`config.mk`:
```
export PLATFORM = ihp-sg13g2
export DESIGN_NAME = bfs
export DESIGN_NICKNAME = d
export VERILOG_FILES = /design/src/rtl/bfs_pkg.sv /design/src/rtl/bfs_queue.sv /design/src/rtl/bfs.sv
export SDC_FILE = /design/constraint.sdc
export NUM_CORES = 1
export LEC_CHECK = 0
export ABC_AREA = 1
export BUFFER_PORTS_ARGS = -buffer_cell sg13g2_buf_2
export CAP_MARGIN = 40
export CORE_ASPECT_RATIO = 1.2
export CORE_MARGIN = 22
export CORE_UTILIZATION = 45
export CTS_CLUSTER_DIAMETER = 30
export CTS_CLUSTER_SIZE = 4
export DETAILED_ROUTE_END_ITERATION = 8
export SLEW_MARGIN = 0
export SYNTH_ARGS = -nofsm -noshare
export SYNTH_HDL_FRONTEND = slang
export SYNTH_SLANG_ARGS = --single-unit
```
`constraint.sdc`:
```
create_clock -name clk -period 2.1 [get_ports clk]
set_clock_uncertainty 0.1 [all_clocks]
set_input_delay 0.105 -clock clk [delete_from_list [all_inputs] [get_ports clk]]
set_output_delay 0.105 -clock clk [all_outputs]
set_load 0.02 [all_outputs]
```
`src/rtl/bfs_pkg.sv`:
```
// rtl/bfs_pkg.sv - shared encodings for the sink-detection engine
package bfs_pkg;

  localparam logic [1:0] CELL_WATER = 2'b00;
  localparam logic [1:0] CELL_BOAT  = 2'b01;
  localparam logic [1:0] CELL_HIT   = 2'b10;
  localparam logic [1:0] CELL_MISS  = 2'b11;

  typedef enum logic [2:0] {
    ST_IDLE     = 3'd0,
    ST_RD_START = 3'd1,
    ST_WR_START = 3'd2,
    ST_POP      = 3'd3,
    ST_NB_REQ   = 3'd4,
    ST_NB_WAIT  = 3'd5,
    ST_DONE     = 3'd6
  } state_t;

  typedef enum logic [1:0] {
    DIR_PX = 2'd0,
    DIR_NX = 2'd1,
    DIR_PY = 2'd2,
    DIR_NY = 2'd3
  } dir_t;

endpackage

```
`src/rtl/bfs_queue.sv`:
```
// rtl/bfs_queue.sv - FIFO of {x,y} cells awaiting neighbour expansion
module bfs_queue #(
  parameter int WIDTH = 6,
  parameter int CW    = 3
) (
  input  logic          clk,
  input  logic          rst,
  input  logic          clear,
  input  logic          push,
  input  logic          pop,
  input  logic [CW-1:0] push_x,
  input  logic [CW-1:0] push_y,
  output logic [CW-1:0] head_x,
  output logic [CW-1:0] head_y,
  output logic          empty
);
  localparam int D  = WIDTH * WIDTH;
  localparam int PW = $clog2(D);

  logic [2*CW-1:0] slots [D];
  logic [PW-1:0]   rd_ptr;
  logic [PW-1:0]   wr_ptr;
  logic [PW:0]     count;

  function automatic logic [PW-1:0] next_ptr(input logic [PW-1:0] p);
    return (p == PW'(D - 1)) ? '0 : p + 1'b1;
  endfunction

  assign empty  = (count == '0);
  assign head_x = slots[rd_ptr][2*CW-1:CW];
  assign head_y = slots[rd_ptr][CW-1:0];

  always_ff @(posedge clk) begin
    if (push && !clear) slots[wr_ptr] <= {push_x, push_y};
  end

  always_ff @(posedge clk or posedge rst) begin
    if (rst) begin
      rd_ptr <= '0;
      wr_ptr <= '0;
      count  <= '0;
    end else if (clear) begin
      rd_ptr <= '0;
      wr_ptr <= '0;
      count  <= '0;
    end else begin
      if (push) wr_ptr <= next_ptr(wr_ptr);
      if (pop)  rd_ptr <= next_ptr(rd_ptr);
      if (push && !pop)      count <= count + 1'b1;
      else if (pop && !push) count <= count - 1'b1;
    end
  end

endmodule

```
`src/rtl/bfs.sv`:
```
// rtl/bfs.sv - marks a shot cell hit and flood-fills its boat to decide sunk
module bfs #(
  parameter  int WIDTH = 6,
  localparam int CW    = (WIDTH > 2) ? $clog2(WIDTH) : 1
) (
  input  logic          clk,
  input  logic          rstn,
  input  logic          bfs_start,
  input  logic [CW-1:0] x,
  input  logic [CW-1:0] y,
  output logic [CW-1:0] mem_addr_x,
  output logic [CW-1:0] mem_addr_y,
  output logic [1:0]    mem_wr_data,
  input  logic [1:0]    mem_rd_data,
  output logic          mem_wr_en,
  output logic          mem_in_valid,
  input  logic          mem_ready,
  output logic          bfs_sink,
  output logic          bfs_done
);
  import bfs_pkg::*;

  localparam int D  = WIDTH * WIDTH;
  localparam int IW = $clog2(D);

  state_t        state;
  dir_t          dir;
  logic [CW-1:0] sx, sy, hx, hy, nx, ny;
  logic [D-1:0]  visited;
  logic          resp;
  logic          q_clear, q_push, q_pop, q_empty;
  logic [CW-1:0] q_px, q_py, q_hx, q_hy;
  logic [CW:0]   cand_x, cand_y;
  logic          cand_ok;

  function automatic logic [IW-1:0] cell_idx(input logic [CW-1:0] cx, input logic [CW-1:0] cy);
    return IW'(int'(cy) * WIDTH + int'(cx));
  endfunction

  // A response only counts once the request strobe has been retired.
  assign resp     = mem_ready && !mem_in_valid;
  assign bfs_done = (state == ST_DONE);

  always_comb begin
    cand_x = {1'b0, hx};
    cand_y = {1'b0, hy};
    unique case (dir)
      DIR_PX:  cand_x = {1'b0, hx} + 1'b1;
      DIR_NX:  cand_x = {1'b0, hx} - 1'b1;
      DIR_PY:  cand_y = {1'b0, hy} + 1'b1;
      default: cand_y = {1'b0, hy} - 1'b1;
    endcase
    cand_ok = (cand_x < (CW+1)'(WIDTH)) && (cand_y < (CW+1)'(WIDTH))
              && !visited[cell_idx(cand_x[CW-1:0], cand_y[CW-1:0])];
  end

  always_comb begin
    q_clear = (state == ST_IDLE) && bfs_start;
    q_pop   = (state == ST_POP) && !q_empty;
    q_push  = 1'b0;
    q_px    = sx;
    q_py    = sy;
    if (resp) begin
      if (state == ST_RD_START && mem_rd_data == CELL_HIT) q_push = 1'b1;
      if (state == ST_WR_START) q_push = 1'b1;
      if (state == ST_NB_WAIT && mem_rd_data == CELL_HIT) begin
        q_push = 1'b1;
        q_px   = nx;
        q_py   = ny;
      end
    end
  end

  bfs_queue #(.WIDTH(WIDTH), .CW(CW)) u_queue (
    .clk    (clk),
    .rst    (rstn),
    .clear  (q_clear),
    .push   (q_push),
    .pop    (q_pop),
    .push_x (q_px),
    .push_y (q_py),
    .head_x (q_hx),
    .head_y (q_hy),
    .empty  (q_empty)
  );

  always_ff @(posedge clk or posedge rstn) begin
    if (rstn) begin
      state        <= ST_IDLE;
      dir          <= DIR_PX;
      {sx, sy, hx, hy, nx, ny} <= '0;
      visited      <= '0;
      mem_addr_x   <= '0;
      mem_addr_y   <= '0;
      mem_wr_data  <= CELL_WATER;
      mem_wr_en    <= 1'b0;
      mem_in_valid <= 1'b0;
      bfs_sink     <= 1'b0;
    end else begin
      mem_in_valid <= 1'b0;
      unique case (state)
        ST_IDLE: if (bfs_start) begin
          sx           <= x;
          sy           <= y;
          visited      <= '0;
          bfs_sink     <= 1'b0;
          mem_addr_x   <= x;
          mem_addr_y   <= y;
          mem_wr_en    <= 1'b0;
          mem_in_valid <= 1'b1;
          state        <= ST_RD_START;
        end
        ST_RD_START: if (resp) begin
          if (mem_rd_data == CELL_BOAT) begin
            mem_wr_en    <= 1'b1;
            mem_wr_data  <= CELL_HIT;
            mem_in_valid <= 1'b1;
            state        <= ST_WR_START;
          end else if (mem_rd_data == CELL_HIT) begin
            visited[cell_idx(sx, sy)] <= 1'b1;
            state <= ST_POP;
          end else begin
            state <= ST_DONE;
          end
        end
        ST_WR_START: if (resp) begin
          mem_wr_en <= 1'b0;
          visited[cell_idx(sx, sy)] <= 1'b1;
          state <= ST_POP;
        end
        ST_POP: begin
          if (q_empty) begin
            bfs_sink <= 1'b1;
            state    <= ST_DONE;
          end else begin
            hx    <= q_hx;
            hy    <= q_hy;
            dir   <= DIR_PX;
            state <= ST_NB_REQ;
          end
        end
        ST_NB_REQ: begin
          if (cand_ok) begin
            nx           <= cand_x[CW-1:0];
            ny           <= cand_y[CW-1:0];
            mem_addr_x   <= cand_x[CW-1:0];
            mem_addr_y   <= cand_y[CW-1:0];
            mem_wr_en    <= 1'b0;
            mem_in_valid <= 1'b1;
            state        <= ST_NB_WAIT;
          end else if (dir == DIR_NY) begin
            state <= ST_POP;
          end else begin
            dir <= dir_t'(dir + 2'd1);
          end
        end
        ST_NB_WAIT: if (resp) begin
          if (mem_rd_data == CELL_BOAT) begin
            state <= ST_DONE;
          end else begin
            visited[cell_idx(nx, ny)] <= 1'b1;
            if (dir == DIR_NY) begin
              state <= ST_POP;
            end else begin
              dir   <= dir_t'(dir + 2'd1);
              state <= ST_NB_REQ;
            end
          end
        end
        ST_DONE: if (!bfs_start) state <= ST_IDLE;
        default: state <= ST_IDLE;
      endcase
    end
  end

endmodule

```
# Word level (Yosys, flattened, before mapping)

Memories as Yosys holds them, arrays and structs flattened. A register that Yosys moved wholly into a read port is not among the register bits.
Index checks and enable logic that the tools add are counted.

Register bits after elaboration: 82
Memory bits (writable): 216
Input port bits: 12
Output and inout bits: 12
Word-level logic and storage cells: 182
Memories kept: 1

Memory list:

| memory        | depth | width | rd ports | clocked after memory_dff | write ports | RTL line        | text |
|---|---|---|---|---|---|---|---|
| u_queue.slots | 36    | 6     | 1        | 1                        | 1           | bfs_queue.sv:20 | `logic [2*CW-1:0] slots [D];` |

Add/subtract/negate cells: 12
Multipliers: 3
Magnitude comparators: 7
Equality and inequality tests: 27
Mux-type cells: 73
Bitwise gates (word level): 3
Reduce and logical (&&, ||, !) cells: 40

Operators with widths:

| cell                                                        | count |
|---|---|
| 2-to-1 mux 36 bit                                           | 7 |
| case mux 36 bit (4 select lines)                            | 1 |
| bitwise OR 36 bit                                           | 2 |
| 2-to-1 mux 3 bit                                            | 19 |
| 2-to-1 mux 6 bit                                            | 6 |
| inequality test 2 bit (second input constant)               | 11 |
| less-than comparator 6 x 7 -> 1 bit (second input constant) | 3 |
| 2-to-1 mux 7 bit                                            | 3 |
| case mux 3 bit (7 select lines)                             | 1 |
| 2-to-1 mux 1 bit                                            | 19 |
| adder 6 x 3 -> 6 bit                                        | 3 |
| case mux 4 bit (2 select lines)                             | 2 |
| multiplier 3 x 2 -> 5 bit (second input constant)           | 3 |
| adder 6 x 1 -> 6 bit (second input constant)                | 2 |
| demux 1 bit (select 6 bit)                                  | 2 |
| equality test 6 bit (second input constant)                 | 2 |
| >= comparator 6 x 1 -> 1 bit (second input constant)        | 2 |
| logical AND 1 bit                                           | 12 |
| 2-to-1 mux 2 bit                                            | 6 |
| case mux 3 bit (2 select lines)                             | 2 |
| AND reduction 6 bit                                         | 2 |
| equality test 3 bit (second input constant)                 | 3 |
| AND reduction 3 bit                                         | 3 |
| adder 3 x 1 -> 4 bit (second input constant)                | 2 |
| 28 further kinds                                            | 47 |

# Longest topological paths before layout

Gate-level depths: netlist (run 1).

Depth in word-level cells: 11
Mapped depth: 26

# Hierarchy

From an unflattened synthesis (run 1), not the netlist that was laid out.

Cell total of the unflattened synthesis: 2,016
Area total of the unflattened synthesis: 29,655.0 um^2

Modules (own cells, without submodules):

| module    | instances | cells an instance | area an instance (um^2) | sequential area each (um^2) |
|---|---|---|---|---|
| bfs_queue | 1         | 1,325             | 21,104.5                | 11,512.4 |
| bfs       | 1         | 691               | 8,550.5                 | 3,380.2 |

# Least setup slack after synthesis (run 1)

No wires, ideal clock.

Path kind: register to register
Start point: register dir[1]
End point: register mem_addr_x[0]
Arrival time: 1.746 ns
Required time: 1.873 ns
Path slack: 0.127 ns
Cell stages (with the launch flop): 24
Buffers on the path: 3
Period minus slack after synthesis: 1.973 ns
Path through: dfrbpq_1 > buf_16 > nand3_1 > nand2_1 > nand2_2 > nand2_2 > nand2_2 > nand3_1 > buf_8 > nand3_1 > a21oi_2 > inv_2 > nand2_2 > nand2_2 > nand2_1 > nand3_1 > nand2_1 > nand2_2 > nand2_2 > nand2_2 > nor2_2 > nor2_2 > buf_8 > o21ai_1

Cells in the longest elaborated chain, start to end: 11
Elaborated cells between the ends (all ways): 19
Those cells by class: add/sub: 1; mul: 1; order compare: 2; eq/ne: 3; mux: 6; reduce/logical: 6

RTL lines:

| element                                                           | RTL line   | text |
|---|---|---|
| from (decl)                                                       | bfs.sv:27  | `dir_t dir;` |
| from (signal assigned)                                            | bfs.sv:154 | `dir <= dir_t'(dir + 2'd1);` |
| from (signal assigned)                                            | bfs.sv:165 | `dir <= dir_t'(dir + 2'd1);` |
| equality test 2 x 1 -> 1 bit or logical NOT 2 bit (tied branches) | bfs.sv:47  | `unique case (dir)` |
| OR reduction 2 bit (no source line)                               | n/a        |  |
| case mux 4 bit (2 select lines)                                   | bfs.sv:47  |  |
| multiplier 3 x 2 -> 5 bit                                         | bfs.sv:37  | `return IW'(int'(cy) * WIDTH + int'(cx));` |
| adder 6 x 3 -> 6 bit                                              | bfs.sv:37  |  |
| binary-select mux 1 bit (select 6 bit)                            | bfs.sv:54  | `&& !visited[cell_idx(cand_x[CW-1:0], cand_y[CW-1:0])];` |
| 2-to-1 mux 1 bit (implied by the code)                            | bfs.sv:54  |  |
| logical NOT 1 bit                                                 | bfs.sv:54  |  |
| logical AND 1 bit                                                 | bfs.sv:54  |  |
| inequality test 2 bit (no source line)                            | n/a        |  |
| AND reduction 3 bit (no source line)                              | n/a        |  |
| to (signal assigned)                                              | bfs.sv:146 | `mem_addr_x <= cand_x[CW-1:0];` |
| to (decl)                                                         | bfs.sv:11  | `output logic [CW-1:0] mem_addr_x,` |

Several ways; a longest one is shown, not always the timed one. The select of a mux whose other input is x is not followed.
A chain may end at the register's enable or synchronous reset.

# Worst setup path after layout (run 1)

Start point: register dir[1]
End point: register mem_addr_x[1]

Same word-level chain as after synthesis.

==> flow_metrics.tcl, run 1 <==
set metrics [dict create \
    r2r_slack_ps -40 \
    yosys.area_share.xor_xnor_pct 1.24 \
    die-area_um2 89800 \
    crit_top_cell "nand2_2" \
    arrival_ps 2320 \
    final_cell_area_um2 37600 \
    yosysUniqueCellTypes 37 \
    tns_ps -202 \
    grt_max_degree 17 \
    antenna_found_initial 0 \
    synth_comb_area_leader "simple AND/OR/NAND/NOR gates" \
    maxCapViolations 0 \
    grt_use_total_pct 9.03 \
    rr_worst_depth 23 \
    power_density_nw_per_um2 771 \
    power_leakage_nw 1930 \
    synth_cells 2005 \
    synth_simple_gate_area_share_pct 24.2 \
    layout.nets 2483 \
    yosysTopAreaCell "dfrbpq_1" \
    worst_pin_slew_ps 388 \
    metal2Wirelength_mm 34.0 \
    std_cell_rows 73 \
    antenna_cells 0 \
    drive_gt1_share_pct 10.9 \
    yosys_warnings 1 \
    grt_pass1_vias 14500 \
    synth_area_um2 29400 \
    cts_root_buf "buf_8" \
    gp_congestion 0.485 \
    num_io_pins 24 \
    grt_pass1_wl_mm 95.1 \
    postRouteAntennaNets 0 \
    core_area_um2 64200 \
    pre_cts_ws_ps -68.2 \
    max_slew_margin_pct 84.5 \
    cp_data_required_time_ps 2280 \
    power.net_switching_mw 8.74 \
    synth_mux_area_share_pct 0.124 \
    hold_path.class "in -> reg" \
    cts_buffers 103 \
    worstPathCellList "buf_8 > nor2_2 > nand2_2 > nand2_2 > or2_1 > nand2_2 > nand2b_2 > nand3_1 > buf_2 > nand2_1 > nand2_2 > nand2_2 > inv_2 > nor2_1 > nand3_1 > nand2_1 > nand2_2 > nand2_2 > nand2_2 > nor2_2 > nor2_2 > buf_8 > o21ai_1" \
    fin_crit_sh_pct 102 \
    fmax_mhz 468 \
    drc 0 \
    timing.rr.start "dir[1]" \
    hpwlAfterDp_mm 46.2 \
    ys.flop_type "dfrbpq_1" \
    startpoint "dir[1]" \
    max_stage_delay_ps 200 \
    critical_path_class "reg -> reg" \
    combPwrFrac_pct 30.5 \
    drv_fanout 1 \
    critPathSlowestCell "dfrbpq_2" \
    p_clk_share_pct 35.9 \
    die_w_um 277 \
    avgViaCountPerCell 5.89 \
    overflow 0 \
    num_tap_cells 0 \
    synth_top_area_share_pct 50.7 \
    rsz0062_at_grt "yes" \
    total_power_mw 29.0 \
    fin_ws_ps -36.1 \
    clk_pin_slew_ps 20 \
    top_layer_used "Metal5" \
    cts.path.max_buffers 3 \
    p_seq_share_pct 33.6 \
    swShare_pct 30.1 \
    wl_metal3_mm 24.7 \
    r2r_end "mem_addr_x[1]" \
    vdd_drop_max_mv 22.7 \
    setup-violations-final 9 \
    chipHeight_um 324 \
    dr_wl_metal4_mm 3.44 \
    synth_compound_area_share_pct 15.9 \
    drv_slew 0 \
    drt-initial-drc-count 811 \
    area_growth_pct 28.0 \
    dr.pass1.iters 5 \
    netlist_top_cells_area "dfrbpq_1 (51%), nand2_1 (9.9%), o21ai_1 (9.9%)" \
    status "finished with violations" \
    clock_latency_ps 410 \
    violations "max-fanout violations, negative setup slack" \
    htreeDepth 4 \
    num_vias 14800 \
    cp_max_fo 8 \
    utilization_pct 58.5 \
    intPower_mw 20.3 \
    endpoint "mem_addr_x[1]" \
    syn_avg_cell_area_um2 14.7 \
    wl_per_cell_um 24.8 \
    wirelength_mm 62.2 \
    ys_ff_latch 304 \
    startpoint_type "flop" \
    cts_tree "built" \
    io_buffers 22 \
    cts_sinks 304 \
    fin_crit_ps 2140 \
    initial_core_util_pct 45.7 \
    final-hold-violation-count 0 \
    cp-end-kind "flop" \
    synth-seq-area-share_pct 50.7 \
    placed_cell_area_um2 31800 \
]
==> power by group through the flow <==
stage	logic [mW]	clock network, mW	registers (mW)
5_1_grt	9.74	10.8	9.82
3_3_place_gp	8.22	0	9.75
6_report	8.86	10.4	9.74
4_1_cts	8.48	10.5	9.73
2_1_floorplan	5.74	0	9.60
3_5_place_dp	8.35	0	9.77
==> metal layers <==
metal / vias up / global-route usage, %
Metal5: - / 0
Metal1: 7618 / -
Metal3: 464 / 12.9
Metal2: 6680 / 24.0
Metal4: 2 / 0.412
==> per-stage QoR <==
| step | std cells | hold WS, ps |
|---|---|---|
| after floorplan | 2220 | 119 |
| after global placement | 2336 | 173 |
| after detailed placement | 2337 | 176 |
| after CTS | 2489 | 32.7 |
| after global routing | 2507 | 44.9 |
| final | 2507 | 84.0 |
==> worst max-delay path, delay by kind of cell, from the launching register on <==
| family | cells | cell delay [ps] |
|---|---|---|
| AO/OA/AOI/OAI | 1 | 80 |
| buffers and inverters | 4 | 370 |
| flip-flops | 1 | 200 |
| AND/OR/NAND/NOR | 18 | 1260 |
==> worst min path at each step <==
| stage | cells past startpoint | endpoint | from |
|---|---|---|---|
| 2_1_floorplan | 2 | sy[0] | y[0] |
| 3_5_place_dp | 1 | mem_wr_data[1] | mem_wr_data[1] |
| 5_1_grt | 7 | mem_wr_data[1] | mem_rd_data[0] |
| 6_report | 7 | mem_wr_en | mem_rd_data[0] |
| 4_1_cts | 7 | mem_wr_en | mem_rd_data[0] |
| 3_3_place_gp | 1 | mem_wr_data[1] | mem_wr_data[1] |
==> synthesized netlist by cell type (12+ instances only) <==
library cell	number
nand2_1	399
o21ai_1	319
dfrbpq_1	304
nand3_1	139
nand2b_1	129
inv_1	128
buf_1	114
a21oi_1	109
nor2_1	91
a22oi_1	47
and2_1	32
nor3_1	32
buf_2	31
xnor2_1	20
nor2b_1	18
buf_4	14
nand2_2	14
a221oi_1	12
==> flip-flops by register name (all words and copies together) (netlist names) <==
signal,flops
u_queue.slots,216
visited,36
u_queue.count,7
u_queue.rd_ptr,6
u_queue.wr_ptr,6
hx,3
hy,3
mem_addr_x,3
mem_addr_y,3
nx,3
ny,3
state,3
sx,3
sy,3
dir,2
bfs_sink,1
mem_in_valid,1
mem_wr_data,1
mem_wr_en,1
==> timing repair <==
| action | in CTS | in global routing |
|---|---|---|
| pin swaps | 4 | 36 |
| cloned | 0 | 0 |
| gates resized for setup | 12 | 38 |
| hold endpoints to repair | 21 | 0 |
| setup buffers | 2 | 18 |
| hold buffers | 9 | 0 |
| setup endpoints to repair | 17 | 167 |
==> kinds of logic (layout without fill, tap and decap cells) <==
kind of cell / Yosys count / in the layout
xor+xnor: 25 / 25
simple gates: 874 / 874
flops: 304 / 304
compound gates: 495 / 495
buf+inv: 303 / 590
mux: 2 / 2
other cells: 2 / 217
==> cells in the final DEF, fill, tap and decap left out, types with 5 or more instances in the layout <==
cell	count
o21ai_1	319
dfrbpq_1	301
nor2_1	89
dlygate4sd3_1	9
a21oi_2	6
a22oi_1	47
xor2_1	5
xnor2_1	20
nand3_1	139
inv_2	21
nand2b_1	129
buf_2	62
nor3_1	29
buf_1	222
nand4_1	7
and2_1	29
buf_16	112
a21oi_1	104
buf_8	18
a221oi_1	12
inv_1	142
nand2_2	33
tiehi	216
nor2_2	5
a21o_1	7
nand2_1	380
nor2b_1	16
==> cell type report <==
cell class              instances  area (um^2)
fillers                      3384        26600
flip-flops and latches        304        14900
inverters                     136          769
repair buffers                313         2770
multi-input cells            1396        12300
clock inverters                28          174
tie cells                     217         1570
clock buffers                 113         5100
Power figures use the tool's default switching activity.
==> run 2: changes to the inputs <==
--- a/config.mk
+++ b/config.mk
@@ -10,10 +10,11 @@
 export CAP_MARGIN = 40
 export CORE_ASPECT_RATIO = 1.2
 export CORE_MARGIN = 22
-export CORE_UTILIZATION = 45
+export CORE_UTILIZATION = 56
 export CTS_CLUSTER_DIAMETER = 30
 export CTS_CLUSTER_SIZE = 4
 export DETAILED_ROUTE_END_ITERATION = 8
+export PLACE_DENSITY = 0.78
 export SLEW_MARGIN = 0
 export SYNTH_ARGS = -nofsm -noshare
 export SYNTH_HDL_FRONTEND = slang
==> run 2 against run 1 <==
The run still ends with max-fanout violations, negative setup slack unresolved. Core utilization rose by 13 points. Non-clock buffer count shrank 24. Critical path depth down 3. Total power increased by 0.27%. Final area down 0.27%. Combinational power about the same. Final cell count fell by 0.76%. Hold slack worse by 26 ps. Critical path type unchanged. First-iteration DRC count is 51% higher. Largest power group unchanged.
==> flow_metrics.tcl, run 2 (synthesis gave the netlist of run 1 again) <==
set metrics [dict create \
    cts.path.max_buffers 3 \
    antenna_found_initial 0 \
    power_leakage_nw 1230 \
    status "finished with violations" \
    p_clk_share_pct 35.9 \
    startpoint_type "flop" \
    fin_crit_sh_pct 106 \
    cts_sinks 304 \
    std_cell_rows 66 \
    regMostFlops "u_queue.slots" \
    antenna_cells 0 \
    dpl.cell_count 2312 \
    layout.nets 2460 \
    hpwlAfterDp_mm 45.6 \
    area_growth_pct 27.7 \
    drc 0 \
    fin_crit_ps 2230 \
    vdd_drop_max_mv 51.6 \
    grt_pass1_wl_mm 99.9 \
    core_area_um2 52100 \
    power_density_nw_per_um2 776 \
    hold_path.class "in -> reg" \
    cts_tree "built" \
    io_buffers 22 \
    clk_pin_slew_ps 20 \
    critical_path_class "reg -> reg" \
    cts_root_buf "buf_8" \
    rsz0062_at_grt "yes" \
    cp_max_fo 7 \
    clock_latency_ps 410 \
    drt-initial-drc-count 1223 \
    worstPathCellList "inv_2 > buf_1 > nand2_1 > nand3_1 > nand3_1 > buf_4 > a21oi_2 > inv_2 > nand2_2 > nand2_2 > nand2_2 > nand3_1 > nand2_1 > nand2_2 > nand2_2 > nand2_2 > nor2_2 > buf_2 > nor2b_2 > o21ai_1" \
    p_seq_share_pct 33.7 \
    maxCapViolations 0 \
    pre_cts_ws_ps -141 \
    grt_max_degree 17 \
    num_tap_cells 0 \
    die_w_um 253 \
    cp-end-kind "flop" \
    grt_use_total_pct 11.3 \
    swShare_pct 30.4 \
    setup-violations-final 19 \
    crit_top_cell "nand2_2" \
    combPwrFrac_pct 30.4 \
    wirelength_mm 64.9 \
    htreeDepth 4 \
    critPathSlowestCell "dfrbpq_2" \
    drv_fanout 1 \
    chipHeight_um 295 \
    dr.pass1.iters 5 \
    gp_congestion 0.524 \
    drv_slew 0 \
    final_cell_mix "nand2_1 (380), o21ai_1 (319), dfrbpq_1 (299)" \
    avgViaCountPerCell 6.26 \
    reg_top3 "u_queue.slots (216), visited (36), u_queue.count (7)" \
    intPower_mw 20.3 \
    fmax_mhz 449 \
    num_io_pins 24 \
    final-hold-violation-count 0 \
    final_common_cell "nand2_1" \
    worst_pin_slew_ps 580 \
    initial_core_util_pct 56.4 \
    largest_reg_flops 216 \
    cts_buffers 104 \
    postRouteAntennaNets 0 \
    num_vias 15600 \
    fin_cells 2488 \
    max_stage_delay_ps 230 \
    overflow 0 \
    arrival_ps 2400 \
    cp_data_required_time_ps 2270 \
    fin_ws_ps -129 \
    die-area_um2 74600 \
    drive_gt1_share_pct 11.6 \
    grt_pass1_vias 14700 \
    max_slew_margin_pct 76.9 \
    violations "max-fanout violations, negative setup slack" \
    wl_per_cell_um 26.1 \
    power.net_switching_mw 8.83 \
]
[run 2: cell types whose count changed in the layout (fill, tap and decap cells not counted), sizes merged]
cell | previous run | this run
buf | 417 | 394
inv | 164 | 169
dlygate4sd3 | 9 | 8
[run 2: power by group through the flow]
stage	registers, mW	logic (mW)	clock network [mW]
2_1_floorplan	9.60	5.74	0
3_3_place_gp	9.77	7.81	0
3_5_place_dp	9.80	8.00	0
4_1_cts	9.77	8.24	10.5
5_1_grt	9.87	9.65	10.7
6_report	9.80	8.85	10.4
[run 2: final cells by class]
| cell class | count | area [um^2] |
|---|---|---|
| clock inverter | 33 | 200 |
| multi-input combinational | 1396 | 12300 |
| clock buffer | 113 | 5100 |
| fill | 2193 | 14600 |
| timing repair buffer | 289 | 2620 |
| sequential | 304 | 14900 |
| tie | 217 | 1570 |
| inverter | 136 | 775 |
[run 2: timing repair]
action | in CTS | in global routing
pin swaps | 7 | 29
hold buffers | 8 | 0
endpoints found under the hold margin | 19 | 0
gates resized for setup | 15 | 50
setup buffers | 3 | 19
endpoints found under the setup margin | 68 | 235
[run 2: path summary, 6_finish.rpt]
kind / startpoint / end / slack [ps] / depth (start not counted)
max: dir[1] / dir[1] / -130 / 20
min: mem_rd_data[0] / mem_wr_en / 60 / 7
max reg2reg: dir[1] / dir[1] / -130 / 20
min reg2reg: mem_wr_data[1] / mem_wr_data[1] / 180 / 1
max in group asynchronous: rstn / visited[18] / 1420 / 4
min in group asynchronous: rstn / visited[7] / 80 / 2
[run 2: stage by stage]
step	total power, mW	instance area [um^2]	TNS [ps]	util, %	hold WS [ps]
2_1_floorplan	15.3	30900	0	-	119
3_3_place_gp	17.6	31700	0	60.8	173
3_5_place_dp	17.8	31700	-1590	60.8	176
4_1_cts	28.5	37200	-10.6	71.4	37.4
5_1_grt	30.2	37500	-3510	72.0	49.9
6_report	29.1	37500	-1500	72.0	58.0
[run 2: per-layer routing]
| layer | track usage, % | vias up | wire [um] |
|---|---|---|---|
| Metal3 | 15.0 | 808 | 24300 |
| Metal2 | 31.5 | 7184 | 34500 |
| Metal4 | 0.956 | 11 | 6140 |
| Metal5 | 0 | - | 35 |
| Metal1 | - | 7581 | - |
[run 2: worst max-delay path, delay by kind of cell, from the launching register on]
family / cells / cell delay, ps
flops: 1 / 230
compound gates: 2 / 220
simple gates: 13 / 1040
buf+inv: 5 / 510
==> run 3: changes to the inputs <==
--- a/config.mk
+++ b/config.mk
@@ -6,15 +6,16 @@
 export NUM_CORES = 1
 export LEC_CHECK = 0
 export ABC_AREA = 1
-export BUFFER_PORTS_ARGS = -buffer_cell sg13g2_buf_2
 export CAP_MARGIN = 40
 export CORE_ASPECT_RATIO = 1.2
 export CORE_MARGIN = 22
-export CORE_UTILIZATION = 56
+export CORE_UTILIZATION = 57
 export CTS_CLUSTER_DIAMETER = 30
 export CTS_CLUSTER_SIZE = 4
 export DETAILED_ROUTE_END_ITERATION = 8
-export PLACE_DENSITY = 0.78
+export DONT_BUFFER_PORTS = 1
+export PLACE_DENSITY = 0.79
+export SETUP_SLACK_MARGIN = 0.3
 export SLEW_MARGIN = 0
 export SYNTH_ARGS = -nofsm -noshare
 export SYNTH_HDL_FRONTEND = slang
==> run 3 against run 2 <==
The run still ends with max-fanout violations, negative setup slack unresolved. Hold slack improved by 56 ps. Die area is 1.5% lower. Global-route usage up 0.61 points. Register-to-register slack got worse by 160 ps. Core utilization up 7.5 points. Setup slack got worse by 160 ps. Fmax is 6.7% lower. Wire length increased by 31%. First-iteration DRC count is 97% higher. Clock-buffer cell count increased by 3.
==> flow_metrics.tcl, run 3 (synthesis gave the netlist of run 1 again) <==
set metrics [dict create \
    status "finished with violations" \
    violations "max-fanout violations, negative setup slack" \
    drc 0 \
    num_vias 18300 \
    final_common_cell "o21ai_1" \
    cts_root_buf "buf_8" \
    drv_fanout 1 \
    core_area_um2 50800 \
    worst_pin_slew_ps 400 \
    fin_ws_ps -289 \
    layout.nets 2587 \
    largest_reg_flops 216 \
    worstPathCellList "inv_8 > nand2_2 > nand2_2 > nand2_1 > nand2_2 > nand2b_1 > xnor2_1 > nor2_1 > nor2b_2 > xnor2_1 > nand2_2 > nand2_2 > nand2_2 > nand3_1 > nand2_1 > nand2_2 > nand2_2 > nand2_2 > nor2_2 > nor2_2 > buf_8 > nand2_1 > o21ai_1" \
    area_growth_pct 37.5 \
    hold_path.class "in -> reg" \
    power.net_switching_mw 10.2 \
    arrival_ps 2550 \
    antenna_cells 0 \
    pre_cts_ws_ps -109 \
    swShare_pct 32.5 \
    power_density_nw_per_um2 778 \
    p_seq_share_pct 31.6 \
    grt_use_total_pct 11.9 \
    power_leakage_nw 1090 \
    critical_path_class "reg -> reg" \
    intPower_mw 21.2 \
    startpoint_type "flop" \
    chipHeight_um 293 \
    std_cell_rows 65 \
    clock_latency_ps 410 \
    grt_pass1_vias 15000 \
    cts_buffers 102 \
    rr_worst_depth 23 \
    antenna_found_initial 0 \
    max_slew_margin_pct 84.0 \
    reg_top3 "u_queue.slots (216), visited (36), u_queue.count (7)" \
    hpwlAfterDp_mm 45.8 \
    maxCapViolations 0 \
    dr.pass1.iters 6 \
    fin_crit_ps 2390 \
    seq_area_um2 14900 \
    grt_pass1_wl_mm 104 \
    postRouteAntennaNets 0 \
    cts_tree "built" \
    cp_data_required_time_ps 2260 \
    overflow 0 \
    multi_input_area_um2 12800 \
    gp_congestion 0.516 \
    final_cell_mix "o21ai_1 (319), nand2_1 (298), dfrbpq_1 (293)" \
    vdd_drop_max_mv 20.1 \
    grt_max_degree 17 \
    num_io_pins 24 \
    die_w_um 251 \
    crit_top_cell "nand2_2" \
    hold_depth 3 \
    drv_slew 0 \
    cts.path.max_buffers 3 \
    fmax_mhz 419 \
    drive_gt1_share_pct 19.9 \
    setup-violations-final 21 \
    die-area_um2 73500 \
    wl_per_cell_um 32.6 \
    cp-end-kind "flop" \
    htreeDepth 4 \
    regMostFlops "u_queue.slots" \
    critPathSlowestCell "dfrbpq_2" \
    cts_sinks 304 \
    fillers 1603 \
    clk_pin_slew_ps 20 \
    num_tap_cells 0 \
    total_power_mw 31.4 \
    fin_crit_sh_pct 114 \
    p_clk_share_pct 33.7 \
    max_stage_delay_ps 210 \
    combPwrFrac_pct 34.7 \
    cp_max_fo 5 \
    tns_ps -4220 \
    wirelength_mm 85.1 \
    drt-initial-drc-count 2409 \
    initial_core_util_pct 57.8 \
    io_buffers 0 \
    final-hold-violation-count 0 \
    rsz0062_at_grt "yes" \
    avgViaCountPerCell 6.99 \
]
==> run 3: cell count changes in the layout (fill, tap and decap cells not counted), sizes merged <==
cell         before  now
inv             169  163
buf             394  523
dlygate4sd3       8   11
==> run 3: repair_timing <==
action / in CTS / in global routing
hold buffers: 11 / 0
pin swaps: 37 / 83
cloned: 0 / 0
setup buffers: 52 / 101
endpoints found under the setup margin: 269 / 284
resized for setup: 79 / 365
endpoints found under the hold margin: 30 / 0
==> run 3: power by group through the flow <==
stage,registers [mW],logic [mW],clock network (mW)
after floorplan,9.59,5.75,0
after global placement,9.83,7.66,0
after detailed placement,9.86,7.87,0
after CTS,9.84,8.64,10.4
after global routing,9.99,11.5,10.8
final,9.93,10.9,10.6
==> run 3: final cells by class <==
class	instances	area share, %
Timing Repair Buffer	418	12.2
Sequential cell	304	36.9
Multi-Input combinational cell	1396	31.8
Clock buffer	116	12.7
Inverter	136	2.08
Tie cell	217	3.90
Clock inverter	27	0.404
==> run 3: routing by layer <==
metal   GRT usage, %  vias to the layer above  routed length [um]
Metal1             -                     7824                   -
Metal3          15.6                     1895               29200
Metal2          32.6                     8517               40200
Metal4          1.54                       31               15500
Metal5             0                        -                 178
==> run 3: worst paths after layout <==
check                                  endpoint            startpoint  slack [ps]
setup / recovery                  mem_addr_x[0]                dir[0]        -290
hold / removal                            sx[1]                  x[1]         110
setup reg to reg                  mem_addr_x[0]                dir[0]        -290
hold reg to reg            u_queue.slots[28][3]  u_queue.slots[28][3]         180
max in group asynchronous           visited[10]                  rstn        1100
min in group asynchronous                 hx[0]                  rstn         250
==> run 3: stage by stage <==
stage / hold WS (ps) / area [um^2] / instances / utilization, %
after floorplan: 119 / 31000 / 2220 / -
after global placement: 94.7 / 31500 / 2307 / 62.0
after detailed placement: 112 / 31500 / 2307 / 62.0
after CTS: 40.8 / 37700 / 2513 / 74.1
after global routing: 92.5 / 40400 / 2614 / 79.5
final: 115 / 40400 / 2614 / 79.5
==> run 3: critical path, delay by kind of cell, from the launching register on <==
family	cells	cell delay [ps]
compound gates	1	60
xor+xnor	2	280
buf+inv	2	160
flops	1	210
simple gates	18	1390
